### src/rtl/dmem_pkg.sv
// Shared definitions for the data-memory port arbiter: default widths and
// the owner encoding used to steer the BRAM port.
package dmem_pkg;

  localparam int unsigned WIDTH_B_DEF = 32;
  localparam int unsigned ADDR_B_DEF  = 10;

  typedef enum logic {
    OWNER_CPU = 1'b0,
    OWNER_DBG = 1'b1
  } owner_e;

endpackage

### src/rtl/dmem_starve_timer.sv
// Saturating count of cycles a pending debug request has been blocked;
// expired flags that the next debug access must be forced through.
module dmem_starve_timer #(
  parameter int unsigned STARVE_MAX = 8
) (
  input  logic clk,
  input  logic reset,
  input  logic blocked,
  input  logic clear,
  output logic expired
);

  localparam int unsigned CNT_W = $clog2(STARVE_MAX + 1);
  localparam logic [CNT_W-1:0] CNT_MAX = CNT_W'(STARVE_MAX);

  logic [CNT_W-1:0] cnt_q;
  logic [CNT_W-1:0] cnt_d;

  always_comb begin
    cnt_d = cnt_q;
    if (clear) begin
      cnt_d = '0;
    end else if (blocked && (cnt_q != CNT_MAX)) begin
      cnt_d = cnt_q + 1'b1;
    end
  end

  always_ff @(posedge clk) begin
    if (reset) begin
      cnt_q <= '0;
    end else begin
      cnt_q <= cnt_d;
    end
  end

  assign expired = (cnt_q == CNT_MAX);

endmodule

### src/rtl/dmem_port_arbiter.sv
// Shares the single-port data BRAM between the MEM stage (fixed priority)
// and the debug unit, with a starvation timer forcing one debug access.
module dmem_port_arbiter
  import dmem_pkg::*;
#(
  parameter int unsigned WIDTH_B    = WIDTH_B_DEF,
  parameter int unsigned ADDR_B     = ADDR_B_DEF,
  parameter int unsigned STARVE_MAX = 8
) (
  input  logic               clk,
  input  logic               reset,
  input  logic               cpu_mem_read,
  input  logic               cpu_mem_write,
  input  logic [ADDR_B-1:0]  cpu_addr,
  input  logic [WIDTH_B-1:0] cpu_wdata,
  output logic [WIDTH_B-1:0] cpu_rdata,
  output logic               cpu_stall,
  input  logic               dbg_req,
  input  logic               dbg_we,
  input  logic [ADDR_B-1:0]  dbg_addr,
  input  logic [WIDTH_B-1:0] dbg_wdata,
  output logic               dbg_gnt,
  output logic               dbg_rvalid,
  output logic [WIDTH_B-1:0] dbg_rdata,
  output logic               ram_we,
  output logic [ADDR_B-1:0]  ram_addr,
  output logic [WIDTH_B-1:0] ram_din,
  input  logic [WIDTH_B-1:0] ram_dout
);

  logic   cpu_active;
  logic   cpu_wr;
  logic   expired;
  logic   force_dbg;
  owner_e owner;
  logic   rd_owner_dbg_q;
  logic   rd_owner_dbg_d;

  assign cpu_active = cpu_mem_read | cpu_mem_write;
  // Simultaneous read and write requests are treated as a read.
  assign cpu_wr     = cpu_mem_write & ~cpu_mem_read;
  assign force_dbg  = expired & dbg_req;

  always_comb begin
    owner     = OWNER_CPU;
    ram_addr  = cpu_addr;
    ram_din   = cpu_wdata;
    ram_we    = cpu_wr & ~reset;
    dbg_gnt   = 1'b0;
    cpu_stall = 1'b0;
    if (force_dbg || (dbg_req && !cpu_active)) begin
      owner = OWNER_DBG;
    end
    if (owner == OWNER_DBG) begin
      ram_addr  = dbg_addr;
      ram_din   = dbg_wdata;
      ram_we    = dbg_we & ~reset;
      dbg_gnt   = ~reset;
      cpu_stall = force_dbg & cpu_active & ~reset;
    end
  end

  dmem_starve_timer #(
    .STARVE_MAX(STARVE_MAX)
  ) u_starve_timer (
    .clk    (clk),
    .reset  (reset),
    .blocked(dbg_req & cpu_active & ~dbg_gnt),
    .clear  (~dbg_req | dbg_gnt),
    .expired(expired)
  );

  assign rd_owner_dbg_d = dbg_gnt & ~dbg_we;

  always_ff @(posedge clk) begin
    if (reset) begin
      rd_owner_dbg_q <= 1'b0;
    end else begin
      rd_owner_dbg_q <= rd_owner_dbg_d;
    end
  end

  assign dbg_rvalid = rd_owner_dbg_q & ~reset;
  assign dbg_rdata  = ram_dout;
  assign cpu_rdata  = ram_dout;

endmodule

### config.mk
export PLATFORM = ihp-sg13g2
export DESIGN_NAME = dmem_port_arbiter
export DESIGN_NICKNAME = d
export VERILOG_FILES = /design/src/rtl/dmem_pkg.sv /design/src/rtl/dmem_starve_timer.sv /design/src/rtl/dmem_port_arbiter.sv
export SDC_FILE = /design/constraint.sdc
export NUM_CORES = 1
export LEC_CHECK = 0
export BUFFER_PORTS_ARGS = -buffer_cell sg13g2_buf_2
export CAP_MARGIN = 40
export CORE_MARGIN = 30
export CORE_UTILIZATION = 25
export DETAILED_ROUTE_END_ITERATION = 8
export PLACE_DENSITY_LB_ADDON = 0.25
export SYNTH_ARGS = -nofsm -noshare
export SYNTH_HDL_FRONTEND = slang
export SYNTH_SLANG_ARGS = --single-unit
### constraint.sdc
create_clock -name clk -period 2.1 [get_ports clk]
set_clock_uncertainty 0.1 [all_clocks]
set_input_delay 0.21 -clock clk [delete_from_list [all_inputs] [get_ports clk]]
set_output_delay 0.21 -clock clk [all_outputs]
set_load 0.1 [all_outputs]
==> reports/summary.txt, run 1 <==
Root buf cell -> buf_4
Nets -> 351
Pleak -> 328 nW
RSZ-0062 raised after global routing -> false
Initial core utilization -> 25.7%
VDD IR max -> 1.04 mV
Reg-to-reg critical path startpoint -> u_starve_timer.cnt_q[3]$_SDFFE_PP0P_
Syn Inst Count -> 147
# fillers -> 542
Power Dens Cells -> 215 nW/um^2
Clock sink count -> 5
Setup CP Type -> reg -> out
Initial antenna violation count -> 0
Pin count of the biggest net entering global routing -> 9
Cell Area, Synth -> 1970 um^2
Overall power -> 0.570 mW
Max-fanout violation count -> 0
Setup violators final -> 0
Synth-to-layout area growth -> 34.7%
Clock-pin slew on the worst setup and hold paths -> 0.03 ns
Clock Path Buffers -> 2
Number of vias per cell -> 4.75
Minimum clock period -> 1.82 ns
Die width -> 149 um
HP Class -> in -> reg
Tcrit/Tclk final -> 86.7%
Most used flip-flop cell after synthesis -> dfrbpq_1
DRC viols -> 0
Commonest non-fill, non-tap cell in the layout -> buf_2
Outcome -> completed
# resized after CTS -> 0
R2R depth -> 4
Fin Setup TNS -> 0 ns
Avg Inst Size Synth -> 13.4 um^2
Worst Path Max Fanout -> 8
Share of layout cells above drive strength 1 -> 62.3%
# IOs -> 232
Startpoint type of the worst setup path -> register
Register area -> 245 um^2
Post-CTS Setup Inserts -> 0
Critical Path AT -> 1.51 ns
Core area -> 7680 um^2
DRT iter0 DRCs -> 36
Dpl cells -> 224
Area post-placement -> 2610 um^2
Fmax -> 549 MHz
First-pass GRT wire length -> 10300 um
Crit end category -> output pin
DP HPWL -> 7560 um
Crit. Startpoint -> u_starve_timer.cnt_q[3]$_SDFFE_PP0P_
Tap Count -> 0
Final non-filler cell total -> 228
Antenna Cells -> 0
Worst slew pin tran -> 0.279 ns
Chip height -> 149 um
Fin. max-slew vios -> 0
CTS tree -> done
Final Instance Area -> 2650 um^2
Hold path cells -> 2
Gp weighted congestion -> 0.637
Num CTS Buffers -> 3
Final Hold Vio Count -> 0
Reg2reg end -> rd_owner_dbg_q$_SDFF_PP0_
Htree depth -> 1
R2r setup slk -> 1.14 ns
Wire length per cell -> 35.7 um
FP Rows -> 23
Vias in the first global route -> 1204
PortBufs -> 135
Synth warn -> 1
Remaining Overflow, GRT -> 0
Total number of vias -> 1082
Hold worst-path end -> rd_owner_dbg_q$_SDFF_PP0_
Cell variety after synth -> 22
DRT antenna net count -> 0
CP required -> 1.79 ns
Clk Latency, worst-skew pair -> 0.16 ns
1st-pass router iterations -> 4
Slew headroom -> 88.9%
GRT Util Overall -> 4.66%
Area of the multi-input gates -> 1030 um^2
WL final -> 8140 um
Register area share after synthesis -> 12.4%
Most frequent cells in the layout -> 135 x buf_2, 40 x mux2_1, 9 x nor2_1, 7 x buf_1
Max Cap Viol -> 0
Synth Register Bits -> 5
Hold_sp -> dbg_we
Die area -> 22100 um^2
Hold_buf cts -> 0
cell type report:
class / count / share of cell area (%)
repair buffers: 142 / 48.1
tie cells: 5 / 1.37
clock inverters: 1 / 0.205
inverters: 2 / 0.615
flip-flops and latches: 5 / 9.23
clock buffers: 3 / 1.64
multi-input cells: 70 / 38.9
metrics by stage:
step                util (%)  hold WS, ns  setup WS (ns)
finish                  34.6       0.0937          0.279
global route            34.6       0.0937          0.105
CTS                     34.6       0.0944          0.206
detailed placement      33.9        0.234          0.389
global placement        33.9        0.222          0.452
floorplan                  -        0.169         0.0310
per-layer routing:
layer / GRT usage (%) / wire [um]
Metal2: 9.84 / 4080
Metal4: 0.0617 / 14
Metal3: 8.82 / 4040
Metal5: 0 / 0
state kept, by name, summed over array words and instances (netlist names):
signal / flops
u_starve_timer.cnt_q: 4
rd_owner_dbg_q: 1
worst max path at each step:
stage               depth (start not counted)          end
finish                                      6  ram_din[25]
global route                                6  ram_din[17]
floorplan                                   4       ram_we
detailed placement                          6  ram_din[17]
CTS                                         6  ram_din[17]
global placement                            6   ram_din[9]
Yosys cell counts (2+ instances only):
master / instances / area, um^2
and2_1: 3 / 27.2
buf_1: 64 / 464
buf_16: 4 / 181
dfrbpq_1: 5 / 245
mux2_1: 40 / 726
mux2_2: 2 / 39.9
nor2_1: 9 / 65.3
nor2b_1: 2 / 18.1
nor3_1: 3 / 27.2
o21ai_1: 2 / 18.1
xnor2_1: 2 / 29.0
report_power, final:
part	switching, mW	internal [mW]
Sequential	0.00131	0.131
Combinational	0.248	0.109
Clock	0.0259	0.0534
critical path, cell delays in order (launching register included):
cell,delay [ns]
dfrbpq_1,0.21
inv_4,0.04
nor4_2,0.24
o21ai_1,0.24
buf_1,0.23
mux2_1,0.17
buf_2,0.22
logic make-up after synthesis:
group                     after synthesis  share of synthesized area (%)
xor gates and xnor gates                2                           1.47
DFF                                     5                           12.4
buffers and inverters                  71                           34.8
AOI/OAI and AO/OA                       4                           1.93
muxes                                  42                           38.9
and+or+nand+nor                        22                           10.1
other                                   1                          0.368
(Power assumes the default switching activity.)
==> run 2: changes to the inputs <==
- clock period: 2.1 -> 1.5 ns (I/O delays scaled with it)
==> run 2 against run 1 <==
Die area unchanged. Non-clock buffer count up 7. Sequential share of layout area down 3.4 points. Power up 95%. Via count up 4.3%. Critical path type unchanged. Utilization up 22 points. Combinational power up 130%. Wire length up 14%. Setup slack worse by 0.26 ns.
==> reports/summary.txt, run 2 (synthesis results as in run 1) <==
Num CTS Buffers -> 3 (unchanged)
Clock Path Buffers -> 2 (unchanged)
DRT iter0 DRCs -> 31 (-14%)
HP Class -> in -> reg
Cells along the critical path -> nor4_2 -> o21ai_1 -> buf_4 -> buf_4 -> mux2_1 -> buf_16
R2R depth -> 5 (+1)
Reg-to-reg critical path startpoint -> u_starve_timer.cnt_q[0]$_SDFFE_PP0P_
Hold slack -> 0.0328 ns (-0.0609 ns)
PortBufs -> 135 (unchanged)
Worst Path Max Fanout -> 8 (unchanged)
GRT Util Overall -> 5.37% (+0.71 points)
Chip height -> 149 um (unchanged)
Synth-to-layout area growth -> 120%
Most frequent cells in the layout -> 96 x buf_2, 42 x buf_16, 36 x mux2_2, 9 x nor2_1
Share of layout cells above drive strength 1 -> 80.0% (+18 points)
FP Rows -> 23 (unchanged)
Die width -> 149 um (unchanged)
Critical Path AT -> 1.23 ns (-0.28 ns)
Tap Count -> 0 (unchanged)
Clock sink count -> 5 (unchanged)
Power Dens Cells -> 256 nW/um^2 (+19%)
CP bufs+invs -> 3 (unchanged)
WL final -> 9300 um (+14%)
Metal4 WL post-DR -> 23 um (+64%)
GR Metal4 Demand/Resource -> 0.0412% (-0.021 points)
CP required -> 1.25 ns (-0.54 ns)
Wire length per cell -> 39.6 um (+11%)
Root buf cell -> buf_4
Crit-path max cell delay -> 0.21 ns (-0.03 ns)
Worst slew pin tran -> 0.221 ns (-0.0578 ns)
Total number of vias -> 1129 (+4.3%)
Number of vias per cell -> 4.80 (+1.2%)
Area post-placement -> 4180 um^2 (+61%)
Die area -> 22100 um^2 (unchanged)
VDD IR max -> 1.55 mV (+50%)
Fin. max-slew vios -> 0 (unchanged)
First-pass GRT wire length -> 12100 um (+17%)
GRT busiest layer -> Metal2
Crit end category -> output pin
Gp weighted congestion -> 0.618 (-2.9%)
Setup violators final -> 0 (unchanged)
Outcome -> completed
R2r setup slk -> 0.53 ns (-0.61 ns)
Largest delay share family, worst path -> buffers and inverters
DRT antenna net count -> 0 (unchanged)
Pin count of the biggest net entering global routing -> 9 (unchanged)
Fmax -> 676 MHz
1st-pass router iterations -> 4 (unchanged)
Pleak -> 280 nW (-15%)
Nets -> 358 (+2.0%)
Antenna Cells -> 0 (unchanged)
Final core utilization -> 56.6% (+22 points)
Hold path cells -> 2 (unchanged)
Biggest regs -> u_starve_timer.cnt_q: 4 flops, rd_owner_dbg_q: 1 flops
Routed Metal2 length -> 4870 um (+19%)
Overall power -> 1.11 mW (+95%)
Commonest non-fill, non-tap cell in the layout -> buf_2
CTS tree -> done
DRC viols -> 0 (unchanged)
Clk Latency, worst-skew pair -> 0.16 ns (about the same)
Max FFs per register -> 4 (unchanged)
Slew headroom -> 91.2% (+2.3 points)
Setup CP Type -> reg -> out
Biggest register -> u_starve_timer.cnt_q
Startpoint type of the worst setup path -> register
Final Instance Area -> 4340 um^2 (+64%)
Initial antenna violation count -> 0 (unchanged)
Hold_sp -> dbg_we
Metal3 GRT Util -> 9.16% (+0.34 points)
Core area -> 7680 um^2 (unchanged)
Tcrit/Tclk final -> 98.7%
Reg2reg end -> rd_owner_dbg_q$_SDFF_PP0_
Hold_buf cts -> 0 (unchanged)
Hold worst-path end -> rd_owner_dbg_q$_SDFF_PP0_
Initial core utilization -> 25.7% (unchanged)
Vias in the first global route -> 1339 (+11%)
Clock-pin slew on the worst setup and hold paths -> 0.03 ns (about the same)
Critical-path top delay cell -> dfrbpq_2
DP HPWL -> 8630 um (+14%)
Final Hold Vio Count -> 0 (unchanged)
Htree depth -> 1 (unchanged)
Metal2 Track Usage GR -> 12.7% (+2.8 points)
Minimum clock period -> 1.48 ns
Max-fanout violation count -> 0 (unchanged)
Routed wl Metal3 -> 4410 um (+9.0%)
# IOs -> 232 (unchanged)
Max Cap Viol -> 0 (unchanged)
RSZ-0062 raised after global routing -> true
CP dominant cell by count -> buf_4
Remaining Overflow, GRT -> 0 (unchanged)
-- run 2: cell count changes in the layout (fill, tap and decap cells not counted) --
cell,delta
nor4_1,-1
buf_4,+4
nor4_2,+1
buf_16,+42
dfrbpq_2,+4
mux2_2,+34
buf_2,-39
mux2_1,-34
dfrbpq_1,-4
-- run 2: through the flow --
stage	instances	TNS (ns)	setup WS (ns)
finish	235	0	0.0197
CTS	234	0	0.00215
global placement	227	0	0.164
global route	235	-1.51	-0.0590
detailed placement	227	0	0.0921
floorplan	151	0	0.0612
-- run 2: final cells by class --
type / instances / area [um^2]
Multi-Input combinational cell: 70 / 1100
Clock buffer: 3 / 43.5
Timing Repair Buffer: 149 / 2880
Tie cell: 5 / 36.3
Inverter: 2 / 16.3
Sequential cell: 5 / 252
Clock inverter: 1 / 5.44
Fill cell: 395 / 3330
-- run 2: routing by layer --
metal | vias up | part of all wire, %
Metal1 | 605 | -
Metal2 | 516 | 52
Metal3 | 8 | 47
Metal4 | 0 | 0.25
Metal5 | - | 0
-- run 2: how the worst max path moves through the flow --
stage                                                     from          end  slack (ns)  depth (start not counted)
after floorplan           u_starve_timer.cnt_q[3]$_SDFFE_PP0P_       ram_we        0.06                          4
after global placement    u_starve_timer.cnt_q[2]$_SDFFE_PP0P_   ram_din[9]        0.16                          6
after detailed placement  u_starve_timer.cnt_q[2]$_SDFFE_PP0P_   ram_din[1]        0.09                          6
after CTS                 u_starve_timer.cnt_q[3]$_SDFFE_PP0P_  ram_din[20]       0.002                          7
after global routing      u_starve_timer.cnt_q[0]$_SDFFE_PP0P_  ram_din[18]       -0.06                          6
final                     u_starve_timer.cnt_q[2]$_SDFFE_PP0P_  ram_din[25]        0.02                          6
-- run 2: power by group --
part | switching (mW) | internal, mW
registers | 0.00181 | 0.184
logic | 0.399 | 0.413
clock network | 0.0387 | 0.0748
-- run 2: what timing repair did --
| item | in CTS | in global routing |
|---|---|---|
| pin swaps | 1 | 2 |
| endpoints found under the setup margin | 34 | 41 |
| setup buffers | 3 | 2 |
| resized for setup | 22 | 19 |
==> run 3: changes to the inputs <==
- CORE_MARGIN: 30 -> unset
==> run 3 against run 2 <==
Power shrank 1.9%. Clock power is essentially flat. Combinational power down 2.5%. Largest power group unchanged. Largest cell class unchanged. Clock-buffer cell count unchanged.
==> reports/summary.txt, run 3 (synthesis results as in run 1) <==
HP Class -> in -> reg
Sw frac -> 39.3% (-0.20 points)
FP Rows -> 23 (unchanged)
CP required -> 1.25 ns (about the same)
Final Hold Vio Count -> 0 (unchanged)
# IOs -> 232 (unchanged)
Final non-filler cell total -> 234 (-0.43%)
Wire length per cell -> 31.2 um (-21%)
Pleak -> 281 nW (+0.46%)
Fmax -> 704 MHz (+4.2%)
Hold slack -> 0.0316 ns (-0.00121 ns)
Number of vias per cell -> 4.90 (+2.0%)
Minimum clock period -> 1.42 ns (-0.0603 ns)
Core area -> 7680 um^2 (unchanged)
Hold_buf cts -> 0 (unchanged)
Htree depth -> 1 (unchanged)
Crit-path max cell delay -> 0.22 ns (about the same)
Largest delay share family, worst path -> buffers and inverters
Metal4 WL post-DR -> 9 um (-61%)
GRT Util Overall -> 6.30% (+0.92 points)
CP dominant cell by count -> buf_4
Most frequent cells in the layout -> 93 x buf_2, 40 x buf_16, 30 x mux2_2, 12 x mux2_1
Die area -> 15300 um^2 (-31%)
Die width -> 124 um (-17%)
Combinational share of power -> 72.6% (-0.4 points)
Initial core utilization -> 25.7% (unchanged)
Clk Latency, worst-skew pair -> 0.16 ns (about the same)
Slew headroom -> 91.2% (about the same)
Max-fanout violation count -> 0 (unchanged)
Reg-to-reg critical path startpoint -> u_starve_timer.cnt_q[3]$_SDFFE_PP0P_
CP bufs+invs -> 3 (unchanged)
Startpoint type of the worst setup path -> register
R2R depth -> 5 (unchanged)
Biggest regs -> u_starve_timer.cnt_q: 4 flops, rd_owner_dbg_q: 1 flops
Critical Path AT -> 1.17 ns (-0.06 ns)
PortBufs -> 135 (unchanged)
Initial antenna violation count -> 0 (unchanged)
Worst slew pin tran -> 0.220 ns (-0.00162 ns)
Setup CP Type -> reg -> out
DRT iter0 DRCs -> 33 (+6.5%)
Clock Path Buffers -> 2 (unchanged)
Internal power -> 0.662 mW (-1.6%)
Hold worst-path end -> rd_owner_dbg_q$_SDFF_PP0_
Hold_sp -> dbg_we
DP HPWL -> 6780 um (-21%)
Nets -> 357 (-0.28%)
DRT antenna net count -> 0 (unchanged)
Biggest register -> u_starve_timer.cnt_q
Pin count of the biggest net entering global routing -> 9 (unchanged)
Overall power -> 1.09 mW (-1.9%)
Commonest non-fill, non-tap cell in the layout -> buf_2
Fin. max-slew vios -> 0 (unchanged)
Clock sink count -> 5 (unchanged)
Final Instance Area -> 4270 um^2 (-1.6%)
Critical-path top delay cell -> dfrbpq_1
Num CTS Buffers -> 3 (unchanged)
Cells along the critical path -> nor4_2 -> o21ai_1 -> buf_4 -> buf_4 -> mux2_2 -> buf_16
VDD IR max -> 1.77 mV (+14%)
Sequential power share -> 17.1% (+0.3 points)
Max FFs per register -> 4 (unchanged)
Remaining Overflow, GRT -> 0 (unchanged)
Vias in the first global route -> 1365 (+1.9%)
DRC viols -> 0 (unchanged)
Reg2reg end -> rd_owner_dbg_q$_SDFF_PP0_
Synth-to-layout area growth -> 117%
CTS tree -> done
Routed Metal2 length -> 3510 um (-28%)
Area post-placement -> 4100 um^2 (-2.0%)
WL final -> 7310 um (-21%)
Hold path cells -> 2 (unchanged)
Final core utilization -> 55.6% (-0.92 points)
Root buf cell -> buf_4
Outcome -> completed
First-pass GRT wire length -> 10400 um (-14%)
Setup violators final -> 0 (unchanged)
Routed wl Metal3 -> 3790 um (-14%)
Antenna Cells -> 0 (unchanged)
Max Cap Viol -> 0 (unchanged)
Clk pwr share -> 10.4% (+0.2 points)
P_sw -> 0.428 mW (-2.4%)
Tap Count -> 0 (unchanged)
Share of layout cells above drive strength 1 -> 76.5% (-3.5 points)
Total number of vias -> 1147 (+1.6%)
Chip height -> 124 um (-17%)
Clock-pin slew on the worst setup and hold paths -> 0.03 ns (about the same)
Tcrit/Tclk final -> 94.7% (-4.0 points)
Crit end category -> output pin
Worst Path Max Fanout -> 8 (unchanged)
R2r setup slk -> 0.59 ns (+0.06 ns)
Gp weighted congestion -> 0.630 (+1.9%)
Dpl cells -> 226 (-0.44%)
1st-pass router iterations -> 4 (unchanged)
Power Dens Cells -> 255 nW/um^2 (-0.30%)
run 3: power groups by stage:
stage	sequential [mW]	combinational (mW)	clock, mW
2_1_floorplan	0.187	0.704	0
3_3_place_gp	0.187	0.774	0
3_5_place_dp	0.187	0.777	0
4_1_cts	0.185	0.786	0.119
5_1_grt	0.186	0.813	0.125
6_report	0.186	0.792	0.113
run 3: what timing repair did:
item                       4_1_cts  5_1_grt
pin swaps                        1        2
gates resized for setup         15       22
gates cloned                     0        0
setup buffers                    1        3
hold endpoints to repair         0        0
setup endpoints to repair       32       38
run 3: worst max path at each step:
stage	startpoint	end	slack, ns	cells past startpoint
after floorplan	u_starve_timer.cnt_q[3]$_SDFFE_PP0P_	ram_we	0.06	4
after global placement	u_starve_timer.cnt_q[3]$_SDFFE_PP0P_	ram_din[21]	0.13	7
after detailed placement	u_starve_timer.cnt_q[3]$_SDFFE_PP0P_	ram_din[21]	0.09	7
after CTS	u_starve_timer.cnt_q[3]$_SDFFE_PP0P_	ram_din[5]	-0.02	7
after global routing	u_starve_timer.cnt_q[1]$_SDFFE_PP0P_	ram_din[21]	-0.007	6
final	u_starve_timer.cnt_q[1]$_SDFFE_PP0P_	ram_din[21]	0.08	6
run 3: area by class of cell:
| type | instances | area (um^2) |
|---|---|---|
| Clock buffer | 3 | 43.5 |
| Clock inverter | 1 | 5.44 |
| Fill cell | 404 | 3410 |
| Inverter | 2 | 16.3 |
| Multi-Input combinational cell | 70 | 1090 |
| Sequential cell | 5 | 250 |
| Tie cell | 5 | 36.3 |
| Timing Repair Buffer | 148 | 2830 |
run 3: routing by layer:
metal	vias to the layer above	share of wire, %	GRT usage, %
Metal5	-	0	0
Metal4	0	0.12	0.0923
Metal3	4	52	11.5
Metal2	542	48	13.8
Metal1	601	-	-
run 3: through the flow:
step | worst slack [ns] | setup TNS (ns)
2_1_floorplan | 0.0612 | 0
3_3_place_gp | 0.133 | 0
3_5_place_dp | 0.0939 | 0
4_1_cts | -0.0197 | -0.146
5_1_grt | -0.00667 | -0.0276
6_report | 0.0800 | 0
